===== src/rtl/wall_clock_gen_if.sv =====
// Signal bundle for wall_clock_gen: set/mode controls in, time-of-day state and tick enables out.
interface wall_clock_gen_if;
    logic       fast_mode;
    logic       set_en;
    logic [4:0] set_hour;
    logic [5:0] set_min;
    logic       sec_tick;
    logic       min_tick;
    logic       hour_tick;
    logic       day_tick;
    logic       sec_half;
    logic [5:0] seconds;
    logic [5:0] minutes;
    logic [4:0] hours;
    logic       set_err;

    modport master (
        output fast_mode, set_en, set_hour, set_min,
        input  sec_tick, min_tick, hour_tick, day_tick, sec_half,
               seconds, minutes, hours, set_err
    );

    modport slave (
        input  fast_mode, set_en, set_hour, set_min,
        output sec_tick, min_tick, hour_tick, day_tick, sec_half,
               seconds, minutes, hours, set_err
    );
endinterface


===== src/rtl/wall_clock_gen.sv =====
// Time-of-day generator: divides clk256 into second/minute/hour/day tick enables
// and keeps 24 h binary counters with a synchronous set and a fast-advance mode.
module wall_clock_gen #(
    parameter int unsigned CLK_HZ = 256
) (
    input  logic            clk256,
    input  logic            reset,
    wall_clock_gen_if.slave bus
);
    localparam int unsigned PW = $clog2(CLK_HZ);
    localparam logic [PW-1:0] PRE_MAX = PW'(CLK_HZ - 1);
    localparam logic [PW-1:0] PRE_HALF = PW'(CLK_HZ / 2);

    logic [PW-1:0] presc;
    logic [5:0]    sec_q, min_q;
    logic [4:0]    hr_q;
    logic          sec_tick_q, min_tick_q, hour_tick_q, day_tick_q, set_err_q;

    logic          advance, set_ok;
    logic [5:0]    sec_n, min_n;
    logic [4:0]    hr_n;
    logic          s_t, m_t, h_t, d_t;

    assign advance = (presc == PRE_MAX);
    assign set_ok  = bus.set_en && (bus.set_hour <= 5'd23) && (bus.set_min <= 6'd59);

    // Carry chain: fast mode forces a minute carry on every advance.
    always_comb begin
        sec_n = sec_q;
        min_n = min_q;
        hr_n  = hr_q;
        s_t   = 1'b0;
        m_t   = 1'b0;
        h_t   = 1'b0;
        d_t   = 1'b0;
        if (advance) begin
            s_t = 1'b1;
            if (bus.fast_mode || sec_q == 6'd59) begin
                sec_n = '0;
                m_t   = 1'b1;
            end else begin
                sec_n = sec_q + 6'd1;
            end
            if (m_t) begin
                if (min_q == 6'd59) begin
                    min_n = '0;
                    h_t   = 1'b1;
                end else begin
                    min_n = min_q + 6'd1;
                end
            end
            if (h_t) begin
                if (hr_q == 5'd23) begin
                    hr_n = '0;
                    d_t  = 1'b1;
                end else begin
                    hr_n = hr_q + 5'd1;
                end
            end
        end
    end

    always_ff @(posedge clk256 or posedge reset) begin
        if (reset) begin
            presc       <= '0;
            sec_q       <= '0;
            min_q       <= '0;
            hr_q        <= '0;
            sec_tick_q  <= 1'b0;
            min_tick_q  <= 1'b0;
            hour_tick_q <= 1'b0;
            day_tick_q  <= 1'b0;
            set_err_q   <= 1'b0;
        end else if (set_ok) begin
            // A valid load overrides any advance on the same edge.
            presc       <= '0;
            sec_q       <= '0;
            min_q       <= bus.set_min;
            hr_q        <= bus.set_hour;
            sec_tick_q  <= 1'b0;
            min_tick_q  <= 1'b0;
            hour_tick_q <= 1'b0;
            day_tick_q  <= 1'b0;
            set_err_q   <= 1'b0;
        end else begin
            presc       <= advance ? '0 : presc + PW'(1);
            sec_q       <= sec_n;
            min_q       <= min_n;
            hr_q        <= hr_n;
            sec_tick_q  <= s_t;
            min_tick_q  <= m_t;
            hour_tick_q <= h_t;
            day_tick_q  <= d_t;
            set_err_q   <= bus.set_en;
        end
    end

    assign bus.sec_half  = (presc < PRE_HALF);
    assign bus.sec_tick  = sec_tick_q;
    assign bus.min_tick  = min_tick_q;
    assign bus.hour_tick = hour_tick_q;
    assign bus.day_tick  = day_tick_q;
    assign bus.set_err   = set_err_q;
    assign bus.seconds   = sec_q;
    assign bus.minutes   = min_q;
    assign bus.hours     = hr_q;
endmodule

===== src/flat_wrapper.sv =====
// flat-port wrapper written by rule: the top's interface ports become plain ports
module wall_clock_gen_flat 
#(
    parameter int unsigned CLK_HZ = 256
)
  (clk256, reset, bus_fast_mode, bus_set_en, bus_set_hour, bus_set_min, bus_sec_tick, bus_min_tick, bus_hour_tick, bus_day_tick, bus_sec_half, bus_seconds, bus_minutes, bus_hours, bus_set_err);
  wall_clock_gen_if bus_i ();
  input  logic clk256;
  input  logic reset;
  input wire logic [$bits(bus_i.fast_mode)-1:0] bus_fast_mode;
  input wire logic [$bits(bus_i.set_en)-1:0] bus_set_en;
  input wire logic [$bits(bus_i.set_hour)-1:0] bus_set_hour;
  input wire logic [$bits(bus_i.set_min)-1:0] bus_set_min;
  output wire logic [$bits(bus_i.sec_tick)-1:0] bus_sec_tick;
  output wire logic [$bits(bus_i.min_tick)-1:0] bus_min_tick;
  output wire logic [$bits(bus_i.hour_tick)-1:0] bus_hour_tick;
  output wire logic [$bits(bus_i.day_tick)-1:0] bus_day_tick;
  output wire logic [$bits(bus_i.sec_half)-1:0] bus_sec_half;
  output wire logic [$bits(bus_i.seconds)-1:0] bus_seconds;
  output wire logic [$bits(bus_i.minutes)-1:0] bus_minutes;
  output wire logic [$bits(bus_i.hours)-1:0] bus_hours;
  output wire logic [$bits(bus_i.set_err)-1:0] bus_set_err;
  assign bus_i.fast_mode = bus_fast_mode;
  assign bus_i.set_en = bus_set_en;
  assign bus_i.set_hour = bus_set_hour;
  assign bus_i.set_min = bus_set_min;
  assign bus_sec_tick = bus_i.sec_tick;
  assign bus_min_tick = bus_i.min_tick;
  assign bus_hour_tick = bus_i.hour_tick;
  assign bus_day_tick = bus_i.day_tick;
  assign bus_sec_half = bus_i.sec_half;
  assign bus_seconds = bus_i.seconds;
  assign bus_minutes = bus_i.minutes;
  assign bus_hours = bus_i.hours;
  assign bus_set_err = bus_i.set_err;
  wall_clock_gen #(.CLK_HZ(CLK_HZ)) u_core (.clk256(clk256), .reset(reset), .bus(bus_i));
endmodule

===== config.mk =====
export PLATFORM = asap7
export DESIGN_NAME = wall_clock_gen_flat
export DESIGN_NICKNAME = d
export VERILOG_FILES = /design/src/rtl/wall_clock_gen_if.sv /design/src/rtl/wall_clock_gen.sv /design/src/flat_wrapper.sv
export SDC_FILE = /design/constraint.sdc
export NUM_CORES = 1
export LEC_CHECK = 0
export BUFFER_PORTS_ARGS = -buffer_cell BUFx2_ASAP7_75t_R
export CORE_MARGIN = 0.5
export CORE_UTILIZATION = 45
export CORNER = TC
export CTS_CLUSTER_DIAMETER = 8
export DETAILED_ROUTE_END_ITERATION = 10
export PLACE_DENSITY = 0.65
export SLEW_MARGIN = 20
export SYNTH_ARGS = -nofsm -noshare
export SYNTH_HDL_FRONTEND = slang
export SYNTH_SLANG_ARGS = --single-unit

===== constraint.sdc =====
# times in ps, capacitances in fF
create_clock -name clk256 -period 730 [get_ports clk256]
set_input_delay 146 -clock clk256 [delete_from_list [all_inputs] [get_ports clk256]]
set_output_delay 146 -clock clk256 [all_outputs]
set_load 2 [all_outputs]

; ---- Word level (Yosys, flattened, before mapping)
; Index checks and enable logic that the tools add are counted.
; Widths: inputs -> output; s select.
[word_totals]
output_inout_bits = 23
in_bits = 15
regBits = 30
wordCells = 57
[op_classes]
n_eq_ne = 4
n_lt_le_gt_ge = 3
mux = 29
add_sub_neg = 4
n_reduce_logical = 8
[ops]
columns = operator, n
row1 = $mux 6, 7
row2 = $mux 5, 4
row3 = $mux 1, 16
row4 = $mux 8, 2
row5 = $add 6x1->6 const B, 2
row6 = $eq 6x6->1 const B, 2
row7 = $add 8x1->8 const B, 1
row8 = $eq 8x8->1 const B, 1
row9 = $lt 8x8->1 const B, 1
row10 = $le 6x6->1 const B, 1
row11 = $reduce_bool 2->1, 3
row12 = $add 5x1->5 const B, 1
row13 = $eq 5x5->1 const B, 1
row14 = $le 5x5->1 const B, 1
row15 = $reduce_and 2->1, 2
row16 = $logic_and 1x1->1, 2
row17 = $logic_or 1x1->1, 1

; ---- Depth between registers and ports, before layout
; Gate-level depths: netlist of the first run.
[logic_depth]
word_depth = 9
depth_mapped = 6
mapped_depth_nobuf = 5

; ---- Worst setup path before layout of the first run
; Ideal clock, no wire load.
[synth_timing]
kind = input port to flip-flop
from = input port bus_set_min[5]
to = register u_core.min_q[4] (netlist: u_core.bus.minutes[4])
required_time_ps = 711.2
n_path_buf = 1
path_slack_ps = 406.5
arrival_time_ps = 304.8
path_stages = 6
setup_ps = 18.8
path_cell_list = AND4x1 > OR3x1 > BUFx2 > AND3x1 > OA21x2 > OA22x2
[synth_via]
elab_chain_len = 4
word_cells_on_any_way = 6
classes_between = order compare: 1 / mux: 1 / reduce/logical: 4
[synth_lines]
columns = item, line_no
row1 = "start, declared", flat_wrapper.sv:13  ; input wire logic [$bits(bus_i.set_min)-1:0] bus_set_min;
row2 = $le 6x6->1 (*), wall_clock_gen.sv:25  ; assign set_ok = bus.set_en && (bus.set_hour <= 5'd23) && (bus.set_min <= 6'd59);
row3 = $logic_and 1x1->1 (*), wall_clock_gen.sv:25
row4 = $reduce_bool 2->1 (no source line), -
row5 = $reduce_and 2->1 (no source line), -
row6 = "end signal, assigned", wall_clock_gen.sv:78  ; min_q <= bus.set_min;
row7 = "end signal, assigned", wall_clock_gen.sv:88  ; min_q <= min_n;
row8 = "end, declared", wall_clock_gen.sv:15  ; logic [5:0] sec_q, min_q;
; Every way passes the cells marked *; elsewhere a longest branch is shown, timed or not.
; A chain may end at the register's enable or synchronous reset.

; ---- Worst setup path after layout of the first run
[layout_timing]
from = input port bus_set_min[5]
to = register u_core.sec_q[5] (netlist: u_core.bus.seconds[5])
[layout_via]
elab_chain_len = 3
word_cells_on_any_way = 4
classes_between = order compare: 1 / mux: 1 / reduce/logical: 2
[layout_lines]
columns = item, line_no
row1 = $le 6x6->1 (*), wall_clock_gen.sv:25
row2 = $logic_and 1x1->1 (*), wall_clock_gen.sv:25
row3 = $mux 6 or $reduce_bool 2->1 (tied branches), -
row4 = "end signal, assigned", wall_clock_gen.sv:87  ; sec_q <= sec_n;
row5 = "end, declared", wall_clock_gen.sv:15
; Marks and branches as above.

==> summary.md, run 1 <==
| Metric | Value |
|---|---|
| Outcome | `complete, no violations` |
| GR Util All Layers | `0.08264` |
| Filler instances | `324` |
| Gr ovfl total | `0` |
| Yosys warnings | `1` |
| Overall routed net length | `445 um` |
| Mapped Area | `24.95 um2` |
| Cells taking the most area after synthesis | `DFFASRHQNx1_ASAP7_75t_R, AND3x1_ASAP7_75t_R, AND2x2_ASAP7_75t_R` |
| Area grow syn2layout | `24.55%` |
| Startpoint type of the worst setup path | `input pin` |
| Min setup slack post-route | `335.2 ps` |
| Pleak | `0.02102 uW` |
| M4 wire length | `40 um` |
| Proportion of netlist area held by the largest area contributor | `0.4559` |
| Maximum number of pins on one net before global-route repair | `32` |
| Clock insertion delay at the later pin of the skew report | `50 ps` |
| Final hold violation count | `0` |
| Worst slew margin relative to its limit | `0.3541` |
| Pins over their slew limit | `0` |
| Half-perimeter wire length after detailed placement | `332.8 um` |
| Proportion of synthesized chip area in sequential cells | `0.4559` |
| Storage element area | `11.37 um2` |
| Worst hold path stage count | `2` |
| Die boundary width | `8.445 um` |
| Async SR Flop Fraction | `1.000` |
| Reg2Reg Setup Slack | `401 ps` |
| Routed length on M2 | `174 um` |
| Avg Vias per Cell | `6.127` |
| Boundary pin count | `38` |
| Cell types with the highest counts after synthesis | `DFFASRHQNx1_ASAP7_75t_R, INVx1_ASAP7_75t_R, AND3x1_ASAP7_75t_R, AND2x2_ASAP7_75t_R, OR3x1_ASAP7_75t_R` |
| Mean routed wirelength per cell | `1.488 um` |
| Kind of end point of the critical path | `flop` |
| Share of power burned in combinational logic | `0.253` |
| Clock-pin slew on the worst setup and hold paths | `30 ps` |
| Number of DRC markers in iteration 0 | `28` |
| First-pass GRT wire length | `726 um` |
| Sum of M3 wire segment lengths after detailed routing | `218 um` |
| Relative contribution of sequential cells to total power | `0.411` |
| Period utilisation layout | `0.5409` |
| Instance count of the mapped netlist | `174` |
| Ys flop type | `DFFASRHQNx1_ASAP7_75t_R` |
| Number of cell instances on the worst register-to-register path | `5` |
| Filler-free cell count of the finished design | `299` |
| Switching Fraction | `0.3317` |
| Total vias in the final route | `1832` |
| PD cells | `3360 nW/um2` |
| Final weighted congestion of routability-driven global placement | `0.5212` |
| Arrival time at the worst endpoint | `426 ps` |
| Worst setup startpoint | `bus_set_min[5]` |
| Number of sinks driven by the clock tree | `30` |
| Die Outline Area | `71.32 um2` |
| P_int | `69.75 uW` |
| Number of input and output port buffers inserted | `37` |
| Final TNS setup | `0 ps` |
| Type of the setup path with the least slack | `input pin to flop` |
| Number of endpoints failing setup at the final stage | `0` |
| Max clock buf depth | `2` |
| Root buffer selected by CTS | `BUFx2_ASAP7_75t_R` |
| Largest area contributor in the netlist | `DFFASRHQNx1_ASAP7_75t_R` |
| Power spent charging and discharging nets | `34.63 uW` |
| Number of antenna cells inserted | `0` |
| Endpoint, Worst Hold | `u_core.presc[3]` |
| Remaining antenna violation count | `0` |
| Effective utilization at floorplan | `0.4626` |
| Number of placement rows | `27` |
| Chip Height | `8.445 um` |
| Worst hold path type | `flop to flop` |
| Number of cells after detailed placement | `291` |
| Placed inst area | `30.25 um2` |
| Worst-path maximum fanout | `31` |
| Count of maximum capacitance violations | `0` |
| Post-layout minimum cycle time | `394.8 ps` |
| 1st-pass router iterations | `3` |
| Fmax | `2533 MHz` |
| Synth Register Bits | `30` |
| Pre-CTS WS | `283.5 ps` |
| Fraction of layout instances using a drive strength above 1 | `0.3510` |
| Hold path startpoint | `u_core.presc[3]` |
| Data required time at the worst endpoint | `761 ps` |
| Post-route DRC violation count | `0` |
| Clock network power share | `0.336` |
| RSZ-0062 raised after global routing | `no` |
| Least-Margin Pin Slew | `206.7 ps` |
| Post-Route Utilization | `0.5761` |
| Capturing point of the worst reg2reg path | `u_core.bus.hours[3]` |
| CTS tree | `done` |
| Final instance area | `31.07 um2` |
| Skew final | `4.434 ps` |
| VDD IR-drop max | `0.001018 V` |
| Final net count | `259` |
| Number of hold buffers added after cts | `0` |
| Total clock buffers created by CTS | `5` |
| Vias in the first global route | `1679` |
| R2r startpoint | `u_core.bus.minutes[0]` |
| Core region area | `53.93 um2` |
| Post-CTS setup buffers | `0` |
| Deepest level of the CTS H-tree | `2` |
| Multi-input gate area in the final layout | `11.85 um2` |
| Most common cell in the synthesized netlist | `DFFASRHQNx1_ASAP7_75t_R` |
| Synth unique cells | `38` |
| Post-cts gate resize count | `0` |
| Post-Syn Area per Cell | `0.1434 um2` |
==> worst max-delay path by stage <==
stage                                       end  slack [ps]  cells after the start
after floorplan           u_core.bus.minutes[4]         406                      6
after global placement    u_core.bus.seconds[5]         286                      6
after detailed placement  u_core.bus.seconds[5]         284                      6
after CTS                 u_core.bus.seconds[5]         338                      6
after global routing      u_core.bus.seconds[5]         329                      6
final                     u_core.bus.seconds[5]         335                      6
==> area by class of cell <==
type                    count  area share
tie cells                  30     0.04223
well taps                  54     0.05068
inverters                  26     0.03707
repair buffers             39     0.09620
flip-flops and latches     30      0.3660
multi-input cells         112      0.3815
clock buffers               8     0.02628
==> placed cells by master (no fill, tap or decap), types with 4 or more instances in the layout <==
| cell type | netlist | layout |
|---|---|---|
| BUFx2_ASAP7_75t_R | 2 | 43 |
| AND3x1_ASAP7_75t_R | 16 | 16 |
| INVx1_ASAP7_75t_R | 25 | 25 |
| NOR2x1_ASAP7_75t_R | 7 | 7 |
| NAND2x1_ASAP7_75t_R | 9 | 9 |
| DFFASRHQNx1_ASAP7_75t_R | 30 | 30 |
| OAI21x1_ASAP7_75t_R | 4 | 4 |
| OR3x1_ASAP7_75t_R | 11 | 11 |
| AO21x1_ASAP7_75t_R | 10 | 10 |
| AND2x2_ASAP7_75t_R | 13 | 13 |
| OR2x2_ASAP7_75t_R | 6 | 6 |
| TIEHIx1_ASAP7_75t_R | 1 | 30 |
| XNOR2x1_ASAP7_75t_R | 4 | 4 |
==> routing by layer <==
| metal | vias up | global-route usage | part of all wire |
|---|---|---|---|
| M7 | - | 0 | 0 |
| M6 | 0 | 0 | 0 |
| M5 | 0 | 0.02454 | 0.027 |
| M4 | 26 | 0.02826 | 0.090 |
| M3 | 110 | 0.1606 | 0.49 |
| M2 | 1000 | 0.1922 | 0.39 |
| M1 | 696 | - | - |
==> power groups by stage <==
stage	Sequential (uW)	Clock, uW	Combinational (uW)
6_report	42.9	35.0	26.4
5_1_grt	43.3	36.9	27.8
4_1_cts	42.9	35.5	26.5
3_5_place_dp	44.0	0	26.4
3_3_place_gp	44.1	0	25.8
2_1_floorplan	43.3	0	20.3
==> kinds of logic (layout without fill, tap and decap cells) <==
| group | Yosys count | count (layout) | synth area share |
|---|---|---|---|
| compound gates | 32 | 32 | 0.1531 |
| simple gates | 74 | 74 | 0.2811 |
| buf+inv | 31 | 73 | 0.06721 |
| flops | 30 | 30 | 0.4559 |
| other cells | 1 | 30 | 0.001753 |
| xor+xnor | 6 | 6 | 0.04091 |
==> through the flow <==
step                total power (uW)  hold slack [ps]
floorplan                      63.67            67.86
global placement               69.87            70.44
detailed placement             70.40            70.70
CTS                            104.9            69.32
global route                   108.0            72.63
finish                         104.4            69.08
==> critical path, cell delays in order <==
cell                 delay (ps)
BUFx2_ASAP7_75t_R            15
AND4x1_ASAP7_75t_R           38
OR3x1_ASAP7_75t_R           103
AND3x1_ASAP7_75t_R           66
OA211x2_ASAP7_75t_R          34
AO221x1_ASAP7_75t_R          19
==> flip-flops by register name (all words and copies together), names as in the netlist <==
register,count
u_core.bus.day_tick,1
u_core.bus.min_tick,1
u_core.bus.sec_tick,1
u_core.bus.seconds,6
u_core.bus.set_err,1
u_core.bus.hour_tick,1
u_core.bus.hours,5
u_core.bus.minutes,6
u_core.presc,8
Power figures use the tool's default switching activity.
==> run 2: changes to the inputs <==
Settings changed: ABC_AREA set to 1.
Clock period 730 ps to 410 ps, I/O delays scaled along.
==> summary.md, run 2 <==
| Metric | Value |
|---|---|
| Worst slew margin relative to its limit | `0.6083 (was 0.3541)` |
| Number of placement rows | `29 (was 27)` |
| PD cells | `7060 nW/um2 (was 3360 nW/um2)` |
| Proportion of synthesized chip area in sequential cells | `0.4044 (was 0.4559)` |
| Mapped Area | `28.13 um2 (was 24.95 um2)` |
| Most used cells in the layout excluding fill and tap cells | `BUFx2_ASAP7_75t_R, DFFASRHQNx1_ASAP7_75t_R, TIEHIx1_ASAP7_75t_R (unchanged)` |
| Simple logic cell fraction of the synthesized area | `0.2706 (was 0.2811)` |
| Proportion of netlist area held by the largest area contributor | `0.4044 (was 0.4559)` |
| Type of the setup path with the least slack | `flop to flop (was input pin to flop)` |
| Min setup slack post-route | `119.3 ps (was 335.2 ps)` |
| Area share of fa/ha/maj cells after synthesis | `0 (unchanged)` |
| Max clock buf depth | `2 (unchanged)` |
| Post-route DRC violation count | `0 (unchanged)` |
| Final weighted congestion of routability-driven global placement | `0.5156 (was 0.5212)` |
| Die Outline Area | `79.30 um2 (was 71.32 um2)` |
| Worst-path maximum fanout | `11 (was 31)` |
| Data required time at the worst endpoint | `439 ps (was 761 ps)` |
| Startpoint type of the worst setup path | `flop (was input pin)` |
| Post-cts gate resize count | `0 (unchanged)` |
| Gr ovfl total | `0 (unchanged)` |
| Number of input and output port buffers inserted | `37 (unchanged)` |
| Final hold violation count | `0 (unchanged)` |
| Count of maximum capacitance violations | `0 (unchanged)` |
| Most common cell in the synthesized netlist | `DFFASRHQNx1_ASAP7_75t_R (unchanged)` |
| Pre-CTS WS | `84.42 ps (was 283.5 ps)` |
| Core region area | `61.31 um2 (was 53.93 um2)` |
| Outcome | `complete, no violations (unchanged)` |
| Number of endpoints failing setup at the final stage | `0 (unchanged)` |
| Final net count | `291 (was 259)` |
| Number of cells after detailed placement | `327 (was 291)` |
| Root buffer selected by CTS | `BUFx2_ASAP7_75t_R (unchanged)` |
| VDD IR-drop max | `0.001424 V (was 0.001018 V)` |
| Number of antenna cells inserted | `0 (unchanged)` |
| Area grow syn2layout | `22.50% (was 24.55%)` |
| Routed length on M2 | `182 um (was 174 um)` |
| CP max stage cell | `DFFASRHQNx1_ASAP7_75t_R (was OR3x1_ASAP7_75t_R)` |
| Maximum number of pins on one net before global-route repair | `20 (was 32)` |
| CTS tree | `done (unchanged)` |
| Async SR Flop Fraction | `1.000 (unchanged)` |
| Synth unique cells | `25 (was 38)` |
| Sum of M3 wire segment lengths after detailed routing | `218 um (unchanged)` |
| Total clock buffers created by CTS | `5 (unchanged)` |
| Mean routed wirelength per cell | `1.337 um (was 1.488 um)` |
| Total vias in the final route | `1832 (unchanged)` |
| Number of hold buffers added after cts | `0 (unchanged)` |
| Arrival time at the worst endpoint | `320 ps (was 426 ps)` |
| First-pass GRT wire length | `758 um (was 726 um)` |
| Most frequent standard cell in the layout excluding fill and tap cells | `BUFx2_ASAP7_75t_R (unchanged)` |
| Die boundary width | `8.905 um (was 8.445 um)` |
| Xor-xnor portion of the synthesized cell area | `0.06843 (was 0.04091)` |
| Critical Path Max Stage Delay | `90 ps (was 103 ps)` |
| Synth Register Bits | `30 (unchanged)` |
| Avg Vias per Cell | `5.469 (was 6.127)` |
| RSZ-0062 raised after global routing | `no (unchanged)` |
| Post-layout minimum cycle time | `290.7 ps` |
| Instance count of the mapped netlist | `205 (was 174)` |
| Compound-gate portion of the synthesized area | `0.1846 (was 0.1531)` |
| Skew final | `5.359 ps (was 4.434 ps)` |
| Fmax | `3440 MHz` |
| Post-Syn Area per Cell | `0.1372 um2 (was 0.1434 um2)` |
| Dominant combinational cell family by area after synthesis | `simple AND/OR/NAND/NOR gates (unchanged)` |
| Final TNS setup | `0 ps (unchanged)` |
| Critical-path cell list | `NOR2x1 > NAND2x1 > OAI21x1 > AOI21x1 > NAND2x1 > OAI21x1 (was BUFx2 > AND4x1 > OR3x1 > AND3x1 > OA211x2 > AO221x1)` |
| Fraction of layout instances using a drive strength above 1 | `0.3213 (was 0.3510)` |
| Pins over their slew limit | `0 (unchanged)` |
| Cells taking the most area after synthesis | `DFFASRHQNx1_ASAP7_75t_R, OAI21x1_ASAP7_75t_R, NAND2x1_ASAP7_75t_R (was DFFASRHQNx1_ASAP7_75t_R, AND3x1_ASAP7_75t_R, AND2x2_ASAP7_75t_R)` |
| Clock-pin slew on the worst setup and hold paths | `32 ps (was 30 ps)` |
| Kind of end point of the critical path | `flop (unchanged)` |
| Cell types with the highest counts after synthesis | `DFFASRHQNx1_ASAP7_75t_R, INVx1_ASAP7_75t_R, NAND2x1_ASAP7_75t_R, OAI21x1_ASAP7_75t_R, NOR2x1_ASAP7_75t_R (was DFFASRHQNx1_ASAP7_75t_R, INVx1_ASAP7_75t_R, AND3x1_ASAP7_75t_R, AND2x2_ASAP7_75t_R, OR3x1_ASAP7_75t_R)` |
| 1st-pass router iterations | `2 (was 3)` |
| Post-CTS setup buffers | `0 (unchanged)` |
| Least-Margin Pin Slew | `125.3 ps (was 206.7 ps)` |
| Half-perimeter wire length after detailed placement | `365.8 um (was 332.8 um)` |
| Remaining antenna violation count | `0 (unchanged)` |
| Period utilisation layout | `0.7090` |
| Worst hold path type | `input pin to asynchronous set/reset pin (was flop to flop)` |
| Deepest level of the CTS H-tree | `2 (unchanged)` |
| Yosys warnings | `1 (unchanged)` |
| Number of sinks driven by the clock tree | `30 (unchanged)` |
| Post-layout total power | `243.2 uW (was 104.4 uW)` |
| Boundary pin count | `38 (unchanged)` |
| Effective utilization at floorplan | `0.4587 (was 0.4626)` |
| Number of DRC markers in iteration 0 | `5 (was 28)` |
| Register with the most flip-flops | `u_core.presc (unchanged)` |
| Overall routed net length | `448 um (was 445 um)` |
| Chip Height | `8.905 um (was 8.445 um)` |
| GR Util All Layers | `0.07683 (was 0.08264)` |
| Number of flip-flops under the largest register name | `8 (unchanged)` |
| Pleak | `0.02285 uW (was 0.02102 uW)` |
| Filler-free cell count of the finished design | `335 (was 299)` |
| Largest area contributor in the netlist | `DFFASRHQNx1_ASAP7_75t_R (unchanged)` |
| Ys flop type | `DFFASRHQNx1_ASAP7_75t_R (unchanged)` |
| Clock insertion delay at the later pin of the skew report | `51 ps (was 50 ps)` |
| Vias in the first global route | `1775 (was 1679)` |
| M4 wire length | `34 um (was 40 um)` |
## run 2: worst max-delay path: cells and delay by family, from the launching register on
family | cells | cell delay [ps]
flops | 1 | 90
simple gates | 3 | 80
compound gates | 3 | 95
## run 2: final timing paths
kind | startpoint | endpoint | slack [ps] | depth (start not counted)
max | u_core.bus.seconds[0] | u_core.bus.minutes[2] | 119 | 6
min | reset | u_core.bus.hours[2] | 39 | 2
max reg2reg | u_core.bus.seconds[0] | u_core.bus.minutes[2] | 119 | 6
min reg2reg | u_core.bus.seconds[3] | u_core.bus.seconds[3] | 69 | 1
max in group asynchronous | reset | u_core.bus.minutes[2] | 265 | 5
min in group clk256 | bus_set_en | u_core.bus.set_err | 51 | 3
## run 2: final cells by class
type                    count  area, um2
fillers                   358      26.86
clock inverters             2     0.1458
well taps                  58      1.691
multi-input cells         136      14.73
flip-flops and latches     30      11.37
inverters                  33      1.531
repair buffers             40      3.135
clock buffers               6     0.5395
tie cells                  30      1.312
## run 2: cells by family (layout without fill, tap and decap cells)
| family | Yosys count | after routing |
|---|---|---|
| AOI/OAI and AO/OA | 45 | 45 |
| xor gates and xnor gates | 12 | 12 |
| buffers and inverters | 38 | 81 |
| DFF | 30 | 30 |
| other | 1 | 30 |
| and+or+nand+nor | 79 | 79 |
## run 2: metal layers
metal	vias up	track usage	share of wire
M1	750	-	-
M2	986	0.1767	0.41
M3	69	0.1508	0.49
M4	27	0.02684	0.076
M5	0	0.02194	0.029
M6	0	0	0
M7	-	0	0
## run 2: report_power, final
part	switching [uW]	leakage, uW	internal [uW]	total, uW
clock	31.3	0.000733	22.5	53.8
combinational	53.1	0.0175	44.1	97.2
sequential	15.5	0.00466	76.6	92.2
total	99.9	0.0228	143	243
## run 2: stage by stage
| stage | cell area [um2] | util | hold slack, ps |
|---|---|---|---|
| 2_1_floorplan | 29.39 | - | 66.18 |
| 3_3_place_gp | 33.33 | 0.5436 | 70.05 |
| 3_5_place_dp | 33.77 | 0.5508 | 70.18 |
| 4_1_cts | 34.45 | 0.5620 | 38.68 |
| 5_1_grt | 34.45 | 0.5620 | 38.00 |
| 6_report | 34.45 | 0.5620 | 39.01 |
==> run 3: changes to the inputs <==
Settings changed: PLACE_DENSITY 0.65 to 0.67.
Clock period 410 ps to 260 ps, I/O delays scaled along.
==> summary.md, run 3 (same netlist as run 2, synthesis figures left out) <==
| Metric | Value |
|---|---|
| Outcome | `complete, no violations (unchanged)` |
| Number of cells after detailed placement | `341 (was 327)` |
| Reg2Reg Setup Slack | `21 ps (was 119 ps)` |
| Period utilisation layout | `0.9314` |
| Total clock buffers created by CTS | `5 (unchanged)` |
| Data required time at the worst endpoint | `208 ps (was 439 ps)` |
| Gr ovfl total | `0 (unchanged)` |
| Number of DRC markers in iteration 0 | `16 (was 5)` |
| Total vias in the final route | `1943 (was 1832)` |
| Final weighted congestion of routability-driven global placement | `0.5254 (was 0.5156)` |
| Boundary pin count | `38 (unchanged)` |
| Vias in the first global route | `1855 (was 1775)` |
| Capturing point of the worst reg2reg path | `u_core.bus.minutes[5] (was u_core.bus.minutes[2])` |
| Deepest level of the CTS H-tree | `2 (unchanged)` |
| Number of flip-flops under the largest register name | `8 (unchanged)` |
| GR Util All Layers | `0.08024 (was 0.07683)` |
| PD cells | `11360 nW/um2 (was 7060 nW/um2)` |
| Post-layout minimum cycle time | `242.2 ps` |
| Filler-free cell count of the finished design | `350 (was 335)` |
| Remaining antenna violation count | `0 (unchanged)` |
| Skew final | `3.907 ps (was 5.359 ps)` |
| CTS tree | `done (unchanged)` |
| Startpoint type of the worst setup path | `flop (unchanged)` |
| Effective utilization at floorplan | `0.4587 (unchanged)` |
| Mean routed wirelength per cell | `1.320 um (was 1.337 um)` |
| Core region area | `61.31 um2 (unchanged)` |
| Number of sinks driven by the clock tree | `30 (unchanged)` |
| RSZ-0062 raised after global routing | `no (unchanged)` |
| Register with the most flip-flops | `u_core.presc (unchanged)` |
| Min setup slack post-route | `17.84 ps (was 119.3 ps)` |
| Maximum number of pins on one net before global-route repair | `31 (was 20)` |
| Hold Slack | `18.70 ps (was 39.01 ps)` |
| Placed inst area | `34.93 um2 (was 33.77 um2)` |
| Most frequent standard cell in the layout excluding fill and tap cells | `BUFx2_ASAP7_75t_R (unchanged)` |
| Max clock buf depth | `2 (unchanged)` |
| Worst setup startpoint | `u_core.bus.minutes[0] (was u_core.bus.seconds[0])` |
| Number of endpoints failing setup at the final stage | `0 (unchanged)` |
| Clock-pin slew on the worst setup and hold paths | `29 ps (was 32 ps)` |
| Kind of end point of the critical path | `output pin (was flop)` |
| Number of hold buffers added after cts | `0 (unchanged)` |
| Count of maximum capacitance violations | `0 (unchanged)` |
| Post-route DRC violation count | `0 (unchanged)` |
| Number of input and output port buffers inserted | `37 (unchanged)` |
| Area grow syn2layout | `27.42% (was 22.50%)` |
| Overall routed net length | `462 um (was 448 um)` |
| Crit-path leading delay family | `flip-flops (was compound AO/OA/AOI/OAI gates)` |
| Arrival time at the worst endpoint | `190 ps (was 320 ps)` |
| Final TNS setup | `0 ps (unchanged)` |
| Number of antenna cells inserted | `0 (unchanged)` |
| Filler instances | `353 (was 358)` |
| Pleak | `0.02511 uW (was 0.02285 uW)` |
| 1st-pass router iterations | `2 (unchanged)` |
| Die boundary width | `8.905 um (unchanged)` |
| Count of cell instances traversed by the critical path | `3 (was 6)` |
| Half-perimeter wire length after detailed placement | `357.8 um (was 365.8 um)` |
| CP max stage cell | `DFFASRHQNx1_ASAP7_75t_R (unchanged)` |
| Final instance area | `35.84 um2 (was 34.45 um2)` |
| Least-Margin Pin Slew | `94.15 ps (was 125.3 ps)` |
| Critical-path cell list | `BUFx3 > INVx1 > BUFx2 (was NOR2x1 > NAND2x1 > OAI21x1 > AOI21x1 > NAND2x1 > OAI21x1)` |
| Fraction of layout instances using a drive strength above 1 | `0.3562 (was 0.3213)` |
| Pins over their slew limit | `0 (unchanged)` |
| Final net count | `306 (was 291)` |
| Avg Vias per Cell | `5.551 (was 5.469)` |
| Worst slew margin relative to its limit | `0.7058 (was 0.6083)` |
| R2r startpoint | `u_core.presc[1] (was u_core.bus.seconds[0])` |
| Type of the setup path with the least slack | `flop to output pin (was flop to flop)` |
| Fmax | `4129 MHz` |
| Pre-CTS WS | `12.52 ps (was 84.42 ps)` |
| Worst-path maximum fanout | `4 (was 11)` |
| Worst Path Buf+Inv | `3 (was 0)` |
| Root buffer selected by CTS | `BUFx2_ASAP7_75t_R (unchanged)` |
| VDD IR-drop max | `0.002368 V (was 0.001424 V)` |
| Chip Height | `8.905 um (unchanged)` |
| Number of cell instances on the worst register-to-register path | `8 (was 6)` |
| Final hold violation count | `0 (unchanged)` |
| Critical path capture point | `bus_minutes[0] (was u_core.bus.minutes[2])` |
| Number of placement rows | `29 (unchanged)` |
| Die Outline Area | `79.30 um2 (unchanged)` |
| Post-cts gate resize count | `0 (unchanged)` |
| Clock insertion delay at the later pin of the skew report | `50 ps (was 51 ps)` |
| Critical Path Max Stage Delay | `70 ps (was 90 ps)` |
| First-pass GRT wire length | `787 um (was 758 um)` |
| Worst hold path type | `input pin to flop (was input pin to asynchronous set/reset pin)` |
| Most used cells in the layout excluding fill and tap cells | `BUFx2_ASAP7_75t_R, DFFASRHQNx1_ASAP7_75t_R, TIEHIx1_ASAP7_75t_R (unchanged)` |
run 3: cell count changes in the layout (fill, tap and decap cells not counted), sizes merged:
| cell | before | now |
|---|---|---|
| INV | 35 | 33 |
| BUF | 46 | 63 |
run 3: per-layer routing:
layer  routed length (um)  track usage  share of wire
M7                      0            0              0
M6                      0            0              0
M3                    234       0.1578           0.51
M2                    182       0.1813           0.39
M5                     15      0.02798          0.032
M4                     30      0.02579          0.065
run 3: where the power goes:
group          internal (uW)  switching [uW]  total, uW
combinational           76.7            89.4        166
sequential               121            21.1        142
clock                   52.1            47.0       99.1
run 3: stage by stage:
| step | power, uW | util |
|---|---|---|
| after floorplan | 271.9 | - |
| after global placement | 310.0 | 0.5698 |
| after detailed placement | 311.2 | 0.5698 |
| after CTS | 409.8 | 0.5831 |
| after global routing | 424.0 | 0.5845 |
| final | 407.2 | 0.5845 |
run 3: cell type report:
class | instances | area (um2) | area share
Sequential cell | 30 | 11.37 | 0.3173
Tie cell | 30 | 1.312 | 0.03662
Inverter | 33 | 1.531 | 0.04272
Tap cell | 58 | 1.691 | 0.04719
Clock buffer | 8 | 0.8165 | 0.02278
Multi-Input combinational cell | 136 | 14.73 | 0.4109
Timing Repair Buffer | 55 | 4.389 | 0.1225
run 3: worst min-delay path by stage:
stage                     cells after the start                  start  slack (ps)                     to
after floorplan                               2             bus_set_en          58     u_core.bus.set_err
after global placement                        1  u_core.bus.seconds[3]          69  u_core.bus.seconds[3]
after detailed placement                      1  u_core.bus.seconds[3]          69  u_core.bus.seconds[3]
after CTS                                     3             bus_set_en          18     u_core.bus.set_err
after global routing                          3             bus_set_en          16     u_core.bus.set_err
final                                         3             bus_set_en          19     u_core.bus.set_err
run 3: worst register-to-register path: cells and delay by family, from the launching register on:
family | cells | stage delay [ps]
flip-flops | 1 | 79
AO/OA/AOI/OAI | 2 | 38
AND/OR/NAND/NOR | 4 | 68
buffers and inverters | 2 | 37
run 3: what timing repair did:
item	in CTS	in global routing
setup buffers	0	1
hold endpoints to repair	0	0
setup endpoints to repair	0	2
